$ cat config.mk
export PLATFORM = ihp-sg13g2
export DESIGN_NAME = seed_collector
export DESIGN_NICKNAME = d
export VERILOG_FILES = /design/src/rtl/seed_collector.sv
export SDC_FILE = /design/constraint.sdc
export NUM_CORES = 2
export LEC_CHECK = 0
export BUFFER_PORTS_ARGS = -buffer_cell sg13g2_buf_2
export CAP_MARGIN = 0
export CORE_MARGIN = 20
export CORE_UTILIZATION = 57
export CTS_CLUSTER_SIZE = 6
export DETAILED_ROUTE_END_ITERATION = 10
export PLACE_DENSITY = 0.81
export SETUP_SLACK_MARGIN = 0.3
export SYNTH_ARGS = -nofsm -noshare
export SYNTH_HDL_FRONTEND = slang
export SYNTH_SLANG_ARGS = --single-unit
export TNS_END_PERCENT = 100
$ cat constraint.sdc
create_clock -name clk -period 17.4 [get_ports clk]
set_input_delay 0.87 -clock clk [delete_from_list [all_inputs] [get_ports clk]]
set_output_delay 0.87 -clock clk [all_outputs]
set_load 0.01 [all_outputs]
$ cat src/rtl/seed_collector.sv
// seed_collector: gathers eleven N-bit random words into a ChaCha20 key/nonce set.
// The collection cycle per request is: optional warm-up discard, then sampling, then hold until ack.
//
// Parameters:
//   N       width of rand_in (one word per cycle)
//   WARMUP  cycles discarded after a request before sampling (0..255)
//
// Ports:
//   clk        rising-edge clock
//   rst        asynchronous active-high reset
//   rand_in    N-bit random word from the upstream LFSR
//   req        level request for a new key/nonce set (honoured only in IDLE)
//   ack        consumer acknowledge (honoured only in PRESENT)
//   busy       high while warming up or collecting
//   valid      key_out/nonce_out hold a complete set
//   key_out    8*N-bit key; word 0 occupies bits [N-1:0]
//   nonce_out  3*N-bit nonce; word 8 occupies bits [N-1:0]
//   zero_rej   saturating count of rejected all-zero words
//
// Build option:
//   SEED_REJECT_ZERO_EN  when defined, all-zero words are dropped during collection
//                        and counted in zero_rej; otherwise zeros are stored and zero_rej is 0.

module seed_collector #(
   parameter int N      = 32,
   parameter int WARMUP = 16
) (
   input  logic           clk,
   input  logic           rst,
   input  logic [N-1:0]   rand_in,
   input  logic           req,
   input  logic           ack,
   output logic           busy,
   output logic           valid,
   output logic [8*N-1:0] key_out,
   output logic [3*N-1:0] nonce_out,
   output logic [7:0]     zero_rej
);

   localparam logic [1:0] S_IDLE    = 2'd0;
   localparam logic [1:0] S_WARMUP  = 2'd1;
   localparam logic [1:0] S_COLLECT = 2'd2;
   localparam logic [1:0] S_PRESENT = 2'd3;

   localparam int         NWORDS    = 11;
   localparam logic [3:0] LAST_IDX  = 4'(NWORDS - 1);

   // Counter is loaded with WARMUP-1 on entry and WARMUP is left when it
   // reads zero, giving exactly WARMUP cycles in that state.
   localparam logic [7:0] WARM_LOAD = (WARMUP > 0) ? 8'(WARMUP - 1) : 8'd0;
   localparam bit         SKIP_WARM = (WARMUP == 0);

   logic [1:0]                state_q, state_d;
   logic [7:0]                cnt_q, cnt_d;
   logic [3:0]                idx_q, idx_d;
   logic [NWORDS-1:0][N-1:0]  buf_q, buf_d;
   logic [8*N-1:0]            key_q, key_d;
   logic [3*N-1:0]            nonce_q, nonce_d;
   logic                      word_ok;

`ifdef SEED_REJECT_ZERO_EN
   logic [7:0]                rej_q, rej_d;

   assign word_ok  = (rand_in != '0);
   assign zero_rej = rej_q;
`else
   assign word_ok  = 1'b1;
   assign zero_rej = 8'd0;
`endif

   always_comb begin
      state_d = state_q;
      cnt_d   = cnt_q;
      idx_d   = idx_q;
      buf_d   = buf_q;
      key_d   = key_q;
      nonce_d = nonce_q;
`ifdef SEED_REJECT_ZERO_EN
      rej_d   = rej_q;
`endif

      case (state_q)
         S_IDLE: begin
            if (req) begin
               idx_d = 4'd0;
               if (SKIP_WARM) begin
                  state_d = S_COLLECT;
               end else begin
                  state_d = S_WARMUP;
                  cnt_d   = WARM_LOAD;
               end
            end
         end

         S_WARMUP: begin
            if (cnt_q == 8'd0) begin
               state_d = S_COLLECT;
            end else begin
               cnt_d = cnt_q - 8'd1;
            end
         end

         S_COLLECT: begin
            if (word_ok) begin
               buf_d[idx_q] = rand_in;
               if (idx_q == LAST_IDX) begin
                  // Publish from buf_d so the 11th word lands on this edge.
                  key_d   = buf_d[7:0];
                  nonce_d = buf_d[10:8];
                  idx_d   = 4'd0;
                  state_d = S_PRESENT;
               end else begin
                  idx_d = idx_q + 4'd1;
               end
            end
`ifdef SEED_REJECT_ZERO_EN
            else if (rej_q != 8'hFF) begin
               rej_d = rej_q + 8'd1;
            end
`endif
         end

         S_PRESENT: begin
            // req is deliberately ignored here even if ack is high with it.
            if (ack) begin
               state_d = S_IDLE;
            end
         end

         default: begin
            state_d = S_IDLE;
         end
      endcase
   end

   always_ff @(posedge clk or posedge rst) begin
      if (rst) begin
         state_q <= S_IDLE;
         cnt_q   <= 8'd0;
         idx_q   <= 4'd0;
         buf_q   <= '0;
         key_q   <= '0;
         nonce_q <= '0;
      end else begin
         state_q <= state_d;
         cnt_q   <= cnt_d;
         idx_q   <= idx_d;
         buf_q   <= buf_d;
         key_q   <= key_d;
         nonce_q <= nonce_d;
      end
   end

`ifdef SEED_REJECT_ZERO_EN
   always_ff @(posedge clk or posedge rst) begin
      if (rst) begin
         rej_q <= 8'd0;
      end else begin
         rej_q <= rej_d;
      end
   end
`endif

   assign busy      = (state_q == S_WARMUP) || (state_q == S_COLLECT);
   assign valid     = (state_q == S_PRESENT);
   assign key_out   = key_q;
   assign nonce_out = nonce_q;

endmodule

Yosys cells after proc, flatten, opt, wreduce, memory -nomap -nowiden
Index checks and enable logic that the tools add are counted.
Storage, ports and cells
  bits in registers: 718
  word-level logic and storage cells: 53
Operators by class
  add/subtract/negate cells: 2
  magnitude comparators: 2
  eq/ne operators: 9
  mux-type cells: 14
  reductions and logical operators: 10
Operators with widths (count)
  $bwmux 352: 1
  $demux 32 s4: 1
  $mux 32: 1
  $mux 8: 2
  $pmux 8 s2: 1
  $ne 2x2->1 const B: 5
  $logic_not 8->1: 1
  $mux 2: 4
  $mux 4: 2
  $pmux 2 s4: 1
  $pmux 4 s2: 1
  $sub 8x1->8 const B: 1
  $lt 4x5->1 const B: 1
  $add 4x1->4 const B: 1
  $eq 2x2->1 const B: 2
  $eq 4x4->1 const B: 1
  $ge 4x1->1 const B: 1
  $reduce_and 2->1: 2
  $reduce_and 4->1: 1
  $reduce_bool 2->1: 2
  $reduce_and 3->1: 1
  $eq 2x1->1 const B: 1
  $logic_not 2->1: 1
  $logic_and 1x1->1: 1
  $logic_or 1x1->1: 1

Depth between registers and ports, before layout
  depth in word-level cells: 5
  gate-level depth with buffers: 8

Worst setup path before layout
OpenSTA, ideal clock, no wires.
  path type: input to register
  from: input port rand_in[0]
  to: register buf_q[128] (netlist name)
  setup time: 0.118 ns
  data arrival time: 1.368 ns
  required time: 17.282 ns
  setup slack: 15.914 ns
  stages: 4
  cell sequence: buf_1 buf_1 buf_1 mux2_1
On the way
  longest elaborated chain between the ends: 1
Ends and longest elaborated chain
  start: declaration: RTL line 30  | input logic [N-1:0] rand_in,
  $bwmux 352: RTL line 105  | buf_d[idx_q] = rand_in;
  end signal: assignment: RTL line 148  | buf_q <= buf_d;
  end: declaration: RTL line 56  | logic [NWORDS-1:0][N-1:0] buf_q, buf_d;
Every way passes these cells.
A chain may end at the register's enable or synchronous reset.

==> impl_metrics.py <==
metrics = {
    "synth": {
        "ys_warn_count": 1,
        "synth_xor_area_frac": 0,
        "synth_area_per_cell_um2": 27.74,
        "synthMuxAreaShare": 0.3202,
        "ys_types": 33,
        "synth_comb_area_leader": "multiplexers",
        "ys_seq_area_frac": 0.5967,
        "netlist_instances": 2030,
        "netlist.area_leader.share": 0.5967,
        "synthSimpleGateAreaFrac": 0.01227,
        "synth.cell_area_um2": 56320,
        "synth_flop_cell": "dfrbpq_1",
        "synth_compound_area_frac": 0.004637,
        "yosys-top-cells-area": "dfrbpq_1, mux2_1, buf_8, buf_1, buf_4",
        "yosysTopAreaCell": "dfrbpq_1",
        "ys_seq_elements": 686,
    },
    "die": {
        "nWellTaps": 0,
        "initial_core_util": 0.5788,
        "die_y_um": 354.3,
        "num_rows": 82,
        "dieArea_um2": 125500,
        "core_um2": 97300,
        "ios": 398,
        "dieWidth_um": 354.3,
    },
    "setup_path": {
        "start_kind": "input pin",
        "arrival_ns": 3.24,
        "critPathSlowestCell": "buf_1",
        "cp_max_fo": 8,
        "cp_slowest_stage_delay_ns": 0.28,
        "crit_top_cell": "buf_1",
        "critPathKind": "in2async",
        "r2r_cells": 11,
        "cp.required_ns": 17.63,
        "critical_path.cell_chain": "buf_2 -> inv_1 -> buf_1 -> buf_1 -> buf_1 -> buf_1 -> buf_1 -> buf_1 -> buf_1 -> buf_1 -> buf_1 -> buf_1",
        "cp-end-kind": "async pin",
    },
    "global_routing": {
        "grt_pass1_vias": 20198,
        "grt_pass1_wl_um": 169100,
        "grt_max_degree": 17,
        "grt.total_usage": 0.1173,
        "antenna_found_initial": 0,
        "grt_overflow": 0,
    },
    "sta": {
        "period_needed_ns": 3.009,
        "drv_fanout": 1,
        "finClkSkew_ns": 0.01528,
        "rsz0062_at_grt": "no",
        "hold_viol": 0,
        "worstMarginPinSlew_ns": 0.4216,
        "setup-tns-final_ns": 0,
        "slew_viol_final": 0,
        "slew_headroom": 0.8319,
        "finalSetupViolCount": 0,
        "fin_crit_sh": 0.1729,
        "clock.fmax_ghz": 0.3323,
    },
    "pwr": {
        "ir_drop_mv": 1.524,
        "power-per-cell-area_nw_per_um2": 80.98,
        "power_uw": 5398,
        "p_leak_uw": 2.581,
    },
    "outcome": {
        "violations": "fanout limit",
        "status": "complete, but fails checks",
    },
    "clocking": {
        "postCtsSetupBuffers": 0,
        "cts_inserted_buffers": 164,
        "insertion_delay_ns": 0.40,
        "postCtsHoldBufs": 0,
        "cts.sinks": 686,
        "cts_max_level": 5,
        "cts_resized": 0,
        "clockBufferDepth": 4,
        "cts_tree": "built",
        "cts.clk_slew.worst_paths_ns": 0.02,
        "cts_root_buf": "buf_16",
    },
    "routing": {
        "viasPerCell": 6.674,
        "drt_iter0_markers": 777,
        "ant_nets": 0,
        "drc": 0,
        "routed_wl_um": 115800,
        "dr.pass1.iters": 4,
        "num_vias": 17932,
        "wl_per_cell_um": 43.09,
    },
    "cells_and_area": {
        "fin_nets": 2711,
        "layout_common_cells": "mux2_1, dfrbpq_1, buf_2",
        "insertedDiodeCount": 0,
        "drive_above_1_share": 0.2192,
        "final_common_cell": "mux2_1",
        "syn_to_final_growth_pct": 18.36,
    },
    "placed_design": {
        "dp_hpwl_um": 84600,
        "gp_congestion": 0.5887,
        "port_buffers": 389,
    },
    "hold_path": {
        "hold_path.class": "reg2reg",
        "worstHoldPathCells": 1,
    },
    "job": {
        "maxCapViolCount": 0,
    },
}
routing by layer:
layer | part of all wire | up-vias | wire [um] | global-route usage
Metal3 | 0.51 | 143 | 59250 | 0.2172
Metal4 | 0.0083 | 4 | 961 | 0.0002337
Metal1 | - | 8990 | - | -
Metal2 | 0.48 | 8795 | 55560 | 0.2542
Metal5 | 0.00014 | - | 16 | 0
metrics by stage:
stage	util	hold slack, ns	cells	area, um^2	setup WS, ns
floorplan	-	0.2739	2037	56370	4.821
global placement	0.6024	0.2947	2509	58620	14.14
detailed placement	0.6024	0.2929	2509	58620	13.99
CTS	0.6850	0.2994	2687	66660	14.44
global route	0.6850	0.3161	2687	66660	14.24
finish	0.6850	0.3003	2687	66660	14.39
state kept, by name, summed over array words and instances (netlist names):
name / flops
buf_q: 320
key_out: 256
nonce_out: 96
cnt_q: 8
idx_q: 4
state_q: 2
synth_stat cells, types with 4 or more instances:
master	count
inv_1	8
nor2_1	7
and2_1	5
or2_1	5
nor2_2	6
dfrbpq_1	686
buf_4	38
nand2b_1	6
o21ai_1	16
buf_1	109
nor3_1	4
nor2b_2	8
buf_8	71
mux2_1	994
buf_2	16
a21oi_1	5
buf_16	11
nand2_1	8
layout make-up:
cell class / count / area [um^2]
sequential: 686 / 33610
fill: 3717 / 30650
multi-input combinational: 1089 / 18990
clock buffer: 177 / 8029
timing repair buffer: 717 / 5910
tie: 8 / 58.06
inverter: 9 / 54.43
clock inverter: 1 / 10.89
cells by family (layout without fill, tap and decap cells):
| group | after synthesis | in the layout |
|---|---|---|
| and+or+nand+nor | 68 | 68 |
| other | 1 | 8 |
| muxes | 994 | 994 |
| DFF | 686 | 686 |
| AOI/OAI and AO/OA | 27 | 27 |
| buffers and inverters | 254 | 904 |
path summary, 6_finish.rpt:
kind	slack [ns]	end	from
max	14.39	key_out[253]	rst
max in group clk	14.99	key_out[251]	idx_q[2]
min reg2reg	0.30	cnt_q[7]	cnt_q[7]
min in group asynchronous	0.79	key_out[101]	rst
min	0.30	cnt_q[7]	cnt_q[7]
max reg2reg	14.99	key_out[251]	idx_q[2]
worst max-delay path, delay by kind of cell:
| family | cells | cell delay, ns |
|---|---|---|
| buf+inv | 12 | 2.36 |
report_power, final:
part           switching, uW  internal [uW]  total, uW
clock network            581           1480       2060
logic                    294            372        666
registers                119           2550       2670
Note: power is estimated with default switching activity, not from simulation.
